==> config.mk <==
export PLATFORM = ihp-sg13g2
export DESIGN_NAME = platform_pixel_pipe_flat
export DESIGN_NICKNAME = d
export VERILOG_FILES = /design/src/rtl/plat_pkg.sv /design/src/rtl/platform_pixel_pipe_if.sv /design/src/rtl/plat_hit_test.sv /design/src/rtl/platform_pixel_pipe.sv /design/src/flat_wrapper.sv
export SDC_FILE = /design/constraint.sdc
export NUM_CORES = 1
export LEC_CHECK = 0
export ABC_AREA = 1
export BUFFER_PORTS_ARGS = -buffer_cell sg13g2_buf_2
export CAP_MARGIN = 5
export CORE_MARGIN = 22
export CORE_UTILIZATION = 23
export DETAILED_ROUTE_END_ITERATION = 8
export GPL_TIMING_DRIVEN = 0
export PLACE_DENSITY = 0.45
export SETUP_SLACK_MARGIN = 0.2
export SKIP_CTS_REPAIR_TIMING = 1
export SLEW_MARGIN = 20
export SYNTH_ARGS = -nofsm -noshare
export SYNTH_HDL_FRONTEND = slang
export SYNTH_SLANG_ARGS = --single-unit
==> constraint.sdc <==
create_clock -name Clk -period 3.8 [get_ports Clk]
set_input_delay 0.76 -clock Clk [delete_from_list [all_inputs] [get_ports Clk]]
set_output_delay 0.76 -clock Clk [all_outputs]
set_load 0.02 [all_outputs]
==> src/rtl/plat_pkg.sv <==
// Shared types and constants for the platform sprite pixel front end.
package plat_pkg;
  localparam int NUM_PLAT = 8;
  localparam int IDX_W    = 3;
  localparam int PLAT_W   = 64;
  localparam int PLAT_H   = 8;
  localparam int SCREEN_W = 640;
  localparam int SCREEN_H = 480;
  localparam logic [23:0] KEY_RGB = 24'hFF00FF;

  localparam int XW     = $clog2(PLAT_W);
  localparam int YW     = $clog2(PLAT_H);
  localparam int ADDR_W = XW + YW;

  typedef struct packed {
    logic [9:0] x;
    logic [9:0] y;
    logic       en;
  } plat_entry_t;

  // Row*PLAT_W + col reduces to bit concatenation because PLAT_W is a power of 2.
  function automatic logic [ADDR_W-1:0] texel_addr(input logic [YW-1:0] row,
                                                   input logic [XW-1:0] col);
    return {row, col};
  endfunction
endpackage

==> src/rtl/platform_pixel_pipe_if.sv <==
// Table-update, pixel-stream, sprite-ROM and colour-mapper signals of the pixel pipe.
interface platform_pixel_pipe_if
  import plat_pkg::*;
#(parameter int IDX_W = plat_pkg::IDX_W);
  logic             frame_start;
  logic             plat_we;
  logic [IDX_W-1:0] plat_idx;
  logic [9:0]       plat_x;
  logic [9:0]       plat_y;
  logic             plat_en;
  logic             pix_valid;
  logic [9:0]       DrawX;
  logic [9:0]       DrawY;
  logic [9:0]       rom_read_address;
  logic [23:0]      rom_data_Out;
  logic             plat_on;
  logic [23:0]      plat_rgb;
  logic [IDX_W-1:0] plat_hit_idx;

  modport master (
    output frame_start, plat_we, plat_idx, plat_x, plat_y, plat_en,
           pix_valid, DrawX, DrawY, rom_data_Out,
    input  rom_read_address, plat_on, plat_rgb, plat_hit_idx
  );

  modport slave (
    input  frame_start, plat_we, plat_idx, plat_x, plat_y, plat_en,
           pix_valid, DrawX, DrawY, rom_data_Out,
    output rom_read_address, plat_on, plat_rgb, plat_hit_idx
  );
endinterface

==> src/rtl/plat_hit_test.sv <==
// Combinational hit test of one pixel against every slot; lowest slot index wins.
module plat_hit_test
  import plat_pkg::*;
#(
  parameter int NUM_PLAT = plat_pkg::NUM_PLAT,
  parameter int IDX_W    = plat_pkg::IDX_W
) (
  input  plat_entry_t [NUM_PLAT-1:0] tbl,
  input  logic [9:0]                 draw_x,
  input  logic [9:0]                 draw_y,
  output logic                       hit,
  output logic [IDX_W-1:0]           idx,
  output logic [ADDR_W-1:0]          addr
);
  logic [NUM_PLAT-1:0]             slot_hit;
  logic [NUM_PLAT-1:0][ADDR_W-1:0] slot_addr;

  for (genvar i = 0; i < NUM_PLAT; i++) begin : g_slot
    logic [10:0]   x_end, y_end;
    logic [XW-1:0] col;
    logic [YW-1:0] row;
    // 11-bit right/bottom edges so a platform near 1023 does not wrap to the left.
    assign x_end = {1'b0, tbl[i].x} + 11'(PLAT_W);
    assign y_end = {1'b0, tbl[i].y} + 11'(PLAT_H);
    assign slot_hit[i] = tbl[i].en
                       && (draw_x >= tbl[i].x) && ({1'b0, draw_x} < x_end)
                       && (draw_y >= tbl[i].y) && ({1'b0, draw_y} < y_end);
    // Low bits of the offset only depend on low bits of the operands.
    assign col = draw_x[XW-1:0] - tbl[i].x[XW-1:0];
    assign row = draw_y[YW-1:0] - tbl[i].y[YW-1:0];
    assign slot_addr[i] = texel_addr(row, col);
  end

  always_comb begin
    hit  = 1'b0;
    idx  = '0;
    addr = '0;
    for (int i = NUM_PLAT - 1; i >= 0; i--) begin
      if (slot_hit[i]) begin
        hit  = 1'b1;
        idx  = IDX_W'(i);
        addr = slot_addr[i];
      end
    end
  end
endmodule

==> src/rtl/platform_pixel_pipe.sv <==
// Double-buffered platform table, hit test, sprite ROM addressing and colour-key stage.
module platform_pixel_pipe
  import plat_pkg::*;
#(
  parameter int NUM_PLAT = plat_pkg::NUM_PLAT,
  parameter int IDX_W    = plat_pkg::IDX_W
) (
  input logic                  Clk,
  input logic                  Reset_n,
  platform_pixel_pipe_if.slave bus
);
  plat_entry_t [NUM_PLAT-1:0] shadow, active;

  logic              hit0;
  logic [IDX_W-1:0]  idx0;
  logic [ADDR_W-1:0] addr0;
  logic              take0;

  logic [2:1]                  vld_pipe;
  logic [2:1][IDX_W-1:0]       idx_pipe;
  logic                        opaque;

  // Commit copies the pre-write shadow; a same-cycle write lands for next frame.
  always_ff @(posedge Clk or negedge Reset_n) begin
    if (!Reset_n) begin
      shadow <= '0;
      active <= '0;
    end else begin
      if (bus.frame_start) active <= shadow;
      if (bus.plat_we)     shadow[bus.plat_idx] <= {bus.plat_x, bus.plat_y, bus.plat_en};
    end
  end

  plat_hit_test #(.NUM_PLAT(NUM_PLAT), .IDX_W(IDX_W)) u_hit (
    .tbl    (active),
    .draw_x (bus.DrawX),
    .draw_y (bus.DrawY),
    .hit    (hit0),
    .idx    (idx0),
    .addr   (addr0)
  );

  assign take0  = bus.pix_valid && hit0;
  assign opaque = vld_pipe[2] && (bus.rom_data_Out != KEY_RGB);

  // Stage 1 issues the ROM address, stage 2 waits for the ROM, stage 3 keys.
  always_ff @(posedge Clk or negedge Reset_n) begin
    if (!Reset_n) begin
      vld_pipe         <= '0;
      idx_pipe         <= '0;
      bus.rom_read_address <= '0;
      bus.plat_on      <= 1'b0;
      bus.plat_rgb     <= '0;
      bus.plat_hit_idx <= '0;
    end else begin
      vld_pipe[1]          <= take0;
      idx_pipe[1]          <= take0 ? idx0 : '0;
      bus.rom_read_address <= take0 ? 10'(addr0) : '0;
      vld_pipe[2]          <= vld_pipe[1];
      idx_pipe[2]          <= idx_pipe[1];
      bus.plat_on          <= opaque;
      bus.plat_rgb         <= opaque ? bus.rom_data_Out : '0;
      bus.plat_hit_idx     <= idx_pipe[2];
    end
  end
endmodule

==> src/flat_wrapper.sv <==
// flat-port wrapper written by rule: the top's interface ports become plain ports
module platform_pixel_pipe_flat import plat_pkg::*;
#(
  parameter int NUM_PLAT = plat_pkg::NUM_PLAT,
  parameter int IDX_W    = plat_pkg::IDX_W
)
  (Clk, Reset_n, bus_frame_start, bus_plat_we, bus_plat_idx, bus_plat_x, bus_plat_y, bus_plat_en, bus_pix_valid, bus_DrawX, bus_DrawY, bus_rom_data_Out, bus_rom_read_address, bus_plat_on, bus_plat_rgb, bus_plat_hit_idx);
  platform_pixel_pipe_if #(.IDX_W(IDX_W)) bus_i ();
  input logic Clk;
  input logic Reset_n;
  input wire logic [$bits(bus_i.frame_start)-1:0] bus_frame_start;
  input wire logic [$bits(bus_i.plat_we)-1:0] bus_plat_we;
  input wire logic [$bits(bus_i.plat_idx)-1:0] bus_plat_idx;
  input wire logic [$bits(bus_i.plat_x)-1:0] bus_plat_x;
  input wire logic [$bits(bus_i.plat_y)-1:0] bus_plat_y;
  input wire logic [$bits(bus_i.plat_en)-1:0] bus_plat_en;
  input wire logic [$bits(bus_i.pix_valid)-1:0] bus_pix_valid;
  input wire logic [$bits(bus_i.DrawX)-1:0] bus_DrawX;
  input wire logic [$bits(bus_i.DrawY)-1:0] bus_DrawY;
  input wire logic [$bits(bus_i.rom_data_Out)-1:0] bus_rom_data_Out;
  output wire logic [$bits(bus_i.rom_read_address)-1:0] bus_rom_read_address;
  output wire logic [$bits(bus_i.plat_on)-1:0] bus_plat_on;
  output wire logic [$bits(bus_i.plat_rgb)-1:0] bus_plat_rgb;
  output wire logic [$bits(bus_i.plat_hit_idx)-1:0] bus_plat_hit_idx;
  assign bus_i.frame_start = bus_frame_start;
  assign bus_i.plat_we = bus_plat_we;
  assign bus_i.plat_idx = bus_plat_idx;
  assign bus_i.plat_x = bus_plat_x;
  assign bus_i.plat_y = bus_plat_y;
  assign bus_i.plat_en = bus_plat_en;
  assign bus_i.pix_valid = bus_pix_valid;
  assign bus_i.DrawX = bus_DrawX;
  assign bus_i.DrawY = bus_DrawY;
  assign bus_i.rom_data_Out = bus_rom_data_Out;
  assign bus_rom_read_address = bus_i.rom_read_address;
  assign bus_plat_on = bus_i.plat_on;
  assign bus_plat_rgb = bus_i.plat_rgb;
  assign bus_plat_hit_idx = bus_i.plat_hit_idx;
  platform_pixel_pipe #(.NUM_PLAT(NUM_PLAT), .IDX_W(IDX_W)) u_core (.Clk(Clk), .Reset_n(Reset_n), .bus(bus_i));
endmodule
==> results of run 1 <==
==> worst max-delay path, cell delays in order <==
cell and delay (ns):
buf_2 0.07, buf_4 0.10, buf_1 0.23, inv_1 0.33, nor3_1 0.11, a221oi_1 0.10
o21ai_1 0.08, a21oi_1 0.16, o21ai_1 0.10, nand2_1 0.08, nand2_1 0.08, nor3_2 0.10
nand2_1 0.20, inv_4 0.07, buf_2 0.18, buf_4 0.15, buf_1 0.25, a21oi_1 0.13
nand2_1 0.06, nand2_1 0.06, a21oi_2 0.11
==> layout make-up <==
cell class / instances / share of cell area (%)
inverters: 227 / 3.02
repair buffers: 276 / 5.13
flip-flops and latches: 381 / 43.4
multi-input cells: 1766 / 38.3
clock buffers: 58 / 6.07
tie cells: 1 / 0.0169
plain buffers: 168 / 4.11
==> logic make-up after synthesis <==
family / synth area share (%)
AND/OR/NAND/NOR: 20.2
AO/OA/AOI/OAI: 14.2
buffers and inverters: 8.02
flip-flops: 48.9
XOR/XNOR: 6.16
multiplexers: 2.52
other: 0.0190
==> worst paths after layout <==
| kind | startpoint | endpoint | slack (ns) | cells after the start |
|---|---|---|---|---|
| max | bus_DrawY[3] | u_core.bus.rom_read_address[8] | 0.41 | 21 |
| min | u_core.vld_pipe[1] | u_core.vld_pipe[2] | 0.19 | 0 |
| max reg2reg | u_core.active[44] | u_core.bus.rom_read_address[8] | 0.98 | 19 |
| min reg2reg | u_core.vld_pipe[1] | u_core.vld_pipe[2] | 0.19 | 0 |
| max in group asynchronous | Reset_n | u_core.active[128] | 1.84 | 6 |
| min in group asynchronous | Reset_n | u_core.shadow[88] | 1.02 | 2 |
==> metrics by stage <==
stage	hold WS (ns)	cell area (um2)	setup slack, ns
floorplan	0.184	38200	1.40
global placement	0.185	39000	-2.48
detailed placement	0.184	40400	-0.243
CTS	0.189	43000	0.119
global route	0.191	43000	0.222
finish	0.190	43000	0.414
==> report_power, final <==
part           internal [mW]  switching [mW]
registers               6.33           0.244
logic                  0.808            1.29
clock network           2.20            1.27
total                   9.34            2.80
==> registers in the layout (all words and copies together), names as in the netlist <==
| name | count |
|---|---|
| u_core.active | 168 |
| u_core.bus.plat_hit_idx | 3 |
| u_core.bus.plat_on | 1 |
| u_core.bus.plat_rgb | 24 |
| u_core.bus.rom_read_address | 9 |
| u_core.idx_pipe | 6 |
| u_core.shadow | 168 |
| u_core.vld_pipe | 2 |
==> layout by cell type (no fill, tap or decap), types with 4 or more instances in the layout <==
master,instances
buf_4,16
nor2_1,187
nand2_2,37
nand2_1,582
nand4_1,6
nor2b_1,41
inv_2,5
inv_4,5
buf_2,127
a21oi_1,129
a21oi_2,16
buf_8,14
a22oi_1,52
a221oi_1,14
o21ai_1,348
xor2_1,48
inv_1,215
and2_1,6
xnor2_1,114
buf_1,283
nand2b_1,23
nand3_1,43
dfrbpq_1,381
buf_16,62
nand3b_1,8
nor3_1,24
nor2_2,6
a21o_1,7
or2_2,4
nor3_2,5
mux2_1,53
nor4_1,8
==> routing by layer <==
metal | track usage, % | vias up | wire (um)
Metal4 | 0.343 | 10 | 4190
Metal3 | 13.7 | 360 | 60200
Metal1 | - | 9191 | -
Metal5 | 0.0432 | - | 240
Metal2 | 16.2 | 8598 | 55200
==> run_results.csv, run 1 <==
group,metric,value,unit
yosys,ys_seq_elements,381,
floorplanning,rows,107,
final_layout,nets,2951,
clock_network,htreeDepth,3,
yosys,syn_nets,2616,
clock_network,clock_path_buffers,3,
setup_path,crit_path_max_fanout,8,
yosys,synth_commonest_cells,"nand2_1 (582), dfrbpq_1 (381), o21ai_1 (348)",
yosys,avgSynthCellArea,15.0,um2
final_layout,fillers,11400,
yosys,synth_seq_area_share,48.9,%
timing,fin_crit_sh,89.1,%
floorplanning,die_w,451,um
grt,grt_usage,7.52,%
placed_design,port-buffer-count,91,
floorplanning,initial_utilization,23.2,%
grt,grt_max_degree,9,
timing,fmax,0.295,GHz
timing,setup_violations,0,
setup_path,setup.worst_path.class,"input port to flip-flop",
pwr,p_leak,7790,nW
final_layout,finalNonFillerCells,2877,
floorplanning,io_pins,111,
pwr,p_total,12.1,mW
timing,drv_slew,0,
placed_design,dp_hpwl,97300,um
yosys,synth.most_common_cell,"nand2_1",
timing,fin_skew,0.00689,ns
setup_path,critPathArrivalTime,3.53,ns
floorplanning,nWellTaps,0,
yosys,syn_inst,2543,
final_layout,drive_gt1_share,10.5,%
grt,grt_pass1_vias,18400,
clock_network,clkTransAtPathRegs,0.03,ns
clock_network,root_buffer,"buf_16",
timing,slew_headroom,77.5,%
floorplanning,core,165000,um2
setup_path,crit_path_end_kind,"flip-flop",
final_layout,multi_input_area,16500,um2
job,max_cap_violations,0,
placed_design,place_inst,2818,
routing,drt-initial-drc-count,1041,
final_layout,syn2layout_area_growth,12.6,%
hold_path,hold_class,"flip-flop to flip-flop",
timing,finalHoldViolations,0,
setup_path,worstSetupStartpointType,"input port",
setup_path,required,3.94,ns
yosys,ys_warn_count,1,
timing,worst_pin_slew,0.565,ns
yosys,synthDistinctLibCells,36,
floorplanning,die_h,451,um
yosys,yosys.area.top_type_share,48.9,%
clock_network,cts.sinks,381,
timing,drv_fanout,0,
yosys,yosysTopAreaCell,"dfrbpq_1",
timing,setup_tns,0,ns
clock_network,cts_tree,"built",
pwr,p_per_area,282,nW/um2
routing,detail_route.vias_per_cell,6.31,
routing,antenna_left,0,
floorplanning,die_area,204000,um2
grt,grt_pass1_wl,164000,um
timing,fin_crit,3.39,ns
pwr,irDropWorstVdd,9.45,mV
clock_network,cts-buffers-inserted,57,
yosys,synth.area.top_cells,"dfrbpq_1 (49%), nand2_1 (11%), o21ai_1 (8.3%), xnor2_1 (4.3%), nor2_1 (3.6%)",
routing,routedWlPerCell,41.6,um
placed_design,place.gp.congestion,0.488,
routing,vias,18200,
routing,drt_pre_antenna_iters,5,
yosys,syn_area,38200,um2
final_layout,utilization,26.1,%
final_layout,seqCellArea,18700,um2
final_layout,antenna_cells,0,
clock_network,clk_latency,0.29,ns
status,status,"finished clean",
routing,finalWirelength,120000,um
grt,grt_overflow_total,0,
grt,antenna_found_initial,1,
yosys,synth_ff_type,"dfrbpq_1",
timing,rsz0062_at_grt,"false",
routing,drcViolationCount,0,
(Power assumes the default switching activity.)
==> run 2: changes to the inputs <==
Settings changed: SYNTH_HIERARCHICAL from default to 1.
==> run 2 against run 1 <==
Global-route usage decreased by 1.5 points. Clock power barely moved. Register-to-register slack better by 0.08 ns. Sequential share of layout area is 0.59 points lower. Critical endpoint is now u_core/bus.rom_read_address[5].
==> run_results.csv, run 2 <==
group,metric,value,unit
grt,grt_usage,6.05,%
pwr,irDropWorstVdd,10.6,mV
job,max_cap_violations,0,
yosys,ys_warn_count,5,
pwr,p_leak,8000,nW
timing,fin_skew,0.00548,ns
setup_path,critical-path-max-stage-delay,0.34,ns
floorplanning,initial_utilization,23.2,%
pwr,p_per_area,285,nW/um2
floorplanning,rows,108,
yosys,avgSynthCellArea,16.3,um2
hold_path,hold_class,"flip-flop to flip-flop",
setup_path,slowest_stage,"buf_1",
timing,hold_ws,0.191,ns
timing,drv_slew,0,
routing,drt_pre_antenna_iters,4,
final_layout,drive_gt1_share,15.0,%
clock_network,root_buffer,"buf_16",
grt,grt_util_metal4,0,%
final_layout,antenna_cells,0,
timing,rsz0062_at_grt,"false",
clock_network,clock_path_buffers,3,
final_layout,reg_top3,"u_core/active (168), u_core/shadow (168), u_core/bus.plat_rgb (24)",
grt,grtUsagemetal2,12.8,%
grt,grt_overflow_total,0,
setup_path,setup.worst_path.class,"input port to flip-flop",
placed_design,place.gp.congestion,0.505,
yosys,ys_seq_elements,381,
grt,grt_max_degree,9,
routing,drcViolationCount,0,
yosys,syn_nets,2456,
grt,grt_busiest_layer,"Metal2",
setup_path,worstSetupStartpointType,"input port",
final_layout,seqCellArea,18700,um2
yosys,synth_commonest_cells,"nand2_1 (444), dfrbpq_1 (381), o21ai_1 (250)",
final_layout,final_cell_mix,"nand2_1 (444), dfrbpq_1 (381), o21ai_1 (250)",
floorplanning,io_pins,111,
timing,fmax,0.300,GHz
routing,detail_route.vias_per_cell,5.96,
placed_design,dp_hpwl,80200,um
clock_network,clk_latency,0.29,ns
clock_network,cts.sinks,381,
setup_path,critPathArrivalTime,3.49,ns
clock_network,htreeDepth,3,
setup_path,crit_path_max_fanout,8,
final_layout,final_area,43600,um2
timing,setup_violations,0,
yosys,synth_seq_area_share,48.1,%
timing,finalHoldViolations,0,
clock_network,clkTransAtPathRegs,0.03,ns
yosys,synth_ff_type,"dfrbpq_1",
final_layout,fillers,11400,
yosys,synthDistinctLibCells,39,
setup_path,crit_path_end_kind,"flip-flop",
floorplanning,die_w,455,um
routing,finalWirelength,97500,um
setup_path,cpMostUsedCell,"nand2_1",
timing,fin_crit_sh,87.7,%
floorplanning,die_h,455,um
yosys,syn_area,38800,um2
timing,worst_pin_slew,0.431,ns
grt,grt_pass1_wl,139000,um
final_layout,nets,2783,
final_layout,syn2layout_area_growth,12.3,%
yosys,synth.area.top_cells,"dfrbpq_1 (48%), nand2_1 (8.3%), mux2_1 (7.9%), o21ai_1 (5.8%), xnor2_1 (4.0%)",
clock_network,cts_tree,"built",
floorplanning,nWellTaps,0,
grt,antenna_found_initial,0,
final_layout,multi_input_area,17100,um2
routing,routedWlPerCell,36.0,um
timing,fin_crit,3.33,ns
setup_path,required,3.96,ns
routing,drt-initial-drc-count,580,
final_layout,final_common_cell,"nand2_1",
yosys,yosysTopAreaCell,"dfrbpq_1",
clock_network,cts-buffers-inserted,57,
timing,drv_fanout,0,
placed_design,dpl-instance-area,40900,um2
grt,grt_pass1_vias,16800,
yosys,yosys.area.top_type_share,48.1,%
status,status,"finished clean",
pwr,p_total,12.4,mW
routing,antenna_left,0,
placed_design,port-buffer-count,95,
grt,grtUsagemetal3,11.5,%
floorplanning,core,168000,um2
yosys,synth.most_common_cell,"nand2_1",
final_layout,utilization,26.0,%
timing,slew_headroom,82.8,%
floorplanning,die_area,207000,um2
yosys,syn_inst,2383,
routing,vias,16200,
==> run 2: logic make-up after synthesis <==
family | Yosys count | share of synthesized area (%)
xor+xnor | 145 | 5.42
simple gates | 948 | 20.2
mux | 168 | 7.85
buf+inv | 313 | 7.87
compound gates | 427 | 10.6
flops | 381 | 48.1
other cells | 1 | 0.0187
==> run 2: power by group <==
part / total [mW] / internal, mW / switching, mW
Sequential: 6.77 / 6.42 / 0.351
Clock: 3.46 / 2.20 / 1.25
Combinational: 2.19 / 0.994 / 1.19
Total: 12.4 / 9.61 / 2.79
==> run 2: stage by stage <==
step                std cells  setup WS (ns)  setup TNS [ns]
CTS                      2702          0.160               0
floorplan                2383           1.23               0
finish                   2709          0.469               0
global placement         2478          -2.56         -836.19
global route             2709          0.230               0
detailed placement       2644         -0.198           -1.22
==> run 2: layer usage <==
metal	wire (um)	up-vias	part of all wire, %
Metal3	50300	132	52
Metal4	827	2	0.85
Metal2	46300	7229	48
Metal1	-	8788	-
Metal5	26	-	0.027
==> run 2: area by class of cell <==
| type | instances | share of cell area [%] |
|---|---|---|
| inverters | 192 | 2.58 |
| repair buffers | 268 | 4.94 |
| tie cells | 1 | 0.0166 |
| multi-input cells | 1688 | 39.2 |
| clock buffers | 58 | 5.98 |
| plain buffers | 121 | 4.42 |
| flip-flops and latches | 381 | 42.8 |
==> run 2: critical path: cells and delay by family <==
kind | cells | cell delay (ns)
AO/OA/AOI/OAI | 2 | 0.14
AND/OR/NAND/NOR | 17 | 1.44
buffers and inverters | 8 | 1.12
==> run 2: final timing paths <==
check,from,to,slack (ns),depth (start not counted)
hold / removal,u_core/idx_pipe[5],u_core/bus.plat_hit_idx[2],0.19,0
setup reg to reg,u_core/active[109],u_core/bus.rom_read_address[5],1.06,17
setup / recovery,bus_DrawX[0],u_core/bus.rom_read_address[5],0.47,27
min in group asynchronous,Reset_n,u_core/shadow[33],1.08,3
hold reg to reg,u_core/idx_pipe[5],u_core/bus.plat_hit_idx[2],0.19,0
max in group asynchronous,Reset_n,u_core/shadow[86],1.81,6
==> run 3: changes to the inputs <==
--- a/config.mk
+++ b/config.mk
@@ -14,4 +14,5 @@
 export GPL_TIMING_DRIVEN = 0
 export PLACE_DENSITY = 0.45
+export REMOVE_ABC_BUFFERS = 1
 export SETUP_SLACK_MARGIN = 0.2
 export SKIP_CTS_REPAIR_TIMING = 1
==> constraint.sdc (replaced) <==
create_clock -name Clk -period 3.8 [get_ports Clk]
set_input_delay 1.14 -clock Clk [delete_from_list [all_inputs] [get_ports Clk]]
set_output_delay 1.14 -clock Clk [all_outputs]
set_load 0.02 [all_outputs]
==> run 3 against run 2 <==
Non-clock buffer count down 29. Largest cell class unchanged. Core utilization down 0.66 points. Largest power group unchanged. Clock power about the same. Combinational power down 2%. Clock-buffer cell count down 1.
==> run_results.csv, run 3 (synthesized netlist as in run 2, its figures left out) <==
group,metric,value,unit
status,status,"finished clean",
placed_design,dp_hpwl,73100,um
hold_path,hold_class,"flip-flop to flip-flop",
pwr,p_int,9.56,mW
routing,top_layer,"Metal5",
floorplanning,rows,108,
hold_path,hold_start,"u_core/vld_pipe[1]",
timing,fin_crit,3.37,ns
timing,hold_ws,0.191,ns
routing,route.metal3.wl,46700,um
timing,fmax,0.296,GHz
timing,drv_slew,0,
pwr,p_leak,8020,nW
timing,worst_slack,0.426,ns
timing,finalHoldViolations,0,
floorplanning,die_h,455,um
final_layout,drive_gt1_share,12.6,%
hold_path,hold_depth,0,
job,max_cap_violations,0,
final_layout,syn2layout_area_growth,9.43,%
pwr,sw_frac_of_total,22.7,%
routing,detail_route.vias_per_cell,6.15,
timing,slew_headroom,82.8,%
pwr,p_per_area,291,nW/um2
routing,antenna_left,0,
final_layout,utilization,25.4,%
grt,grt_usage,5.78,%
final_layout,final_area,42500,um2
grt,grt_overflow_total,0,
clock_network,htreeDepth,3,
floorplanning,core,168000,um2
setup_path,setup.worst_path.class,"input port to flip-flop",
clock_network,cts_tree,"built",
pwr,comb_power_share,17.4,%
grt,grt_max_degree,9,
pwr,clkPwrFrac,27.7,%
routing,finalWirelength,93500,um
setup_path,required,3.96,ns
routing,drt_pre_antenna_iters,4,
clock_network,clkTransAtPathRegs,0.02,ns
setup_path,critical-path-max-stage-delay,0.20,ns
floorplanning,die_area,207000,um2
final_layout,final_common_cell,"nand2_1",
timing,worst_pin_slew,0.432,ns
floorplanning,initial_utilization,23.2,%
setup_path,worstSetupStartpointType,"input port",
timing,setup_violations,0,
setup_path,cpMostUsedCell,"nand2_1",
clock_network,clock_path_buffers,3,
floorplanning,die_w,455,um
placed_design,port-buffer-count,109,
placed_design,dpl-instance-area,39500,um2
clock_network,cts.sinks,381,
pwr,pwr-share-seq,54.9,%
setup_path,worstReg2RegStart,"u_core/active[109]",
routing,drt-initial-drc-count,602,
pwr,irDropWorstVdd,13.5,mV
timing,setup_tns,0,ns
hold_path,min_to,"u_core/vld_pipe[2]",
setup_path,rr_endpoint,"u_core/bus.rom_read_address[5]",
final_layout,reg_top3,"u_core/active (168), u_core/shadow (168), u_core/bus.plat_rgb (24)",
final_layout,final_cell_mix,"nand2_1 (441), dfrbpq_1 (381), o21ai_1 (250)",
placed_design,preCtsSetupSlack,-0.814,ns
routing,vias,16500,
pwr,p_total,12.4,mW
routing,wl_metal2,45500,um
setup_path,reg2regPathDepth,19,
setup_path,slowest_stage,"and2_2",
grt,antenna_found_initial,0,
placed_design,place.gp.congestion,0.505,
routing,routedWlPerCell,34.9,um
grt,grt_pass1_vias,17300,
floorplanning,nWellTaps,0,
timing,fin_skew,0.00828,ns
routing,drcViolationCount,0,
floorplanning,io_pins,111,
setup_path,crit_path_max_fanout,8,
timing,rsz0062_at_grt,"false",
timing,drv_fanout,0,
grt,grt_pass1_wl,135000,um
timing,fin_crit_sh,88.8,%
clock_network,clk_latency,0.29,ns
pwr,power.switching,2.81,mW
setup_path,crit_path_end_kind,"flip-flop",
clock_network,root_buffer,"buf_16",
setup_path,critPathArrivalTime,3.53,ns
clock_network,cts-buffers-inserted,57,
final_layout,antenna_cells,0,
placed_design,place_inst,2599,
setup_path,worst-r2r-setup-slack,1.25,ns
final_layout,finalNonFillerCells,2681,
routing,metal4_length,1290,um
final_layout,nets,2754,
## run 3: worst max-delay path: cells and delay by family
family        cells  cell delay (ns)
buf+inv           7             0.85
simple gates     22             1.53
## run 3: cell type report
cell class,instances,area [um2]
Clock inverter,2,12.7
Fill cell,11500,125000
Inverter,192,1120
Sequential cell,381,18700
Multi-Input combinational cell,1688,17100
Tie cell,1,7.26
Clock buffer,57,2590
Timing Repair Buffer,360,2960
## run 3: how the worst max path moves through the flow
stage	end	start	depth (start not counted)
detailed placement	u_core/bus.rom_read_address[0]	bus_DrawY[0]	22
floorplan	u_core/bus.rom_read_address[0]	bus_DrawX[1]	21
global route	u_core/bus.rom_read_address[0]	bus_DrawX[1]	25
finish	u_core/bus.rom_read_address[8]	bus_DrawY[5]	29
global placement	u_core/active[11]	Reset_n	1
CTS	u_core/bus.rom_read_address[0]	bus_DrawY[0]	22
## run 3: power by group through the flow
stage | Combinational, mW | Sequential, mW | Clock (mW)
after floorplan | 1.49 | 6.73 | 0
after global placement | 2.09 | 6.93 | 0
after detailed placement | 2.12 | 6.84 | 0
after global routing | 2.42 | 6.87 | 3.62
after CTS | 2.13 | 6.80 | 3.46
final | 2.15 | 6.80 | 3.43
## run 3: routing by layer
layer | up-vias | GRT usage (%)
Metal5 | - | 0
Metal3 | 180 | 10.7
Metal2 | 7598 | 12.5
Metal4 | 2 | 0.0100
Metal1 | 8703 | -
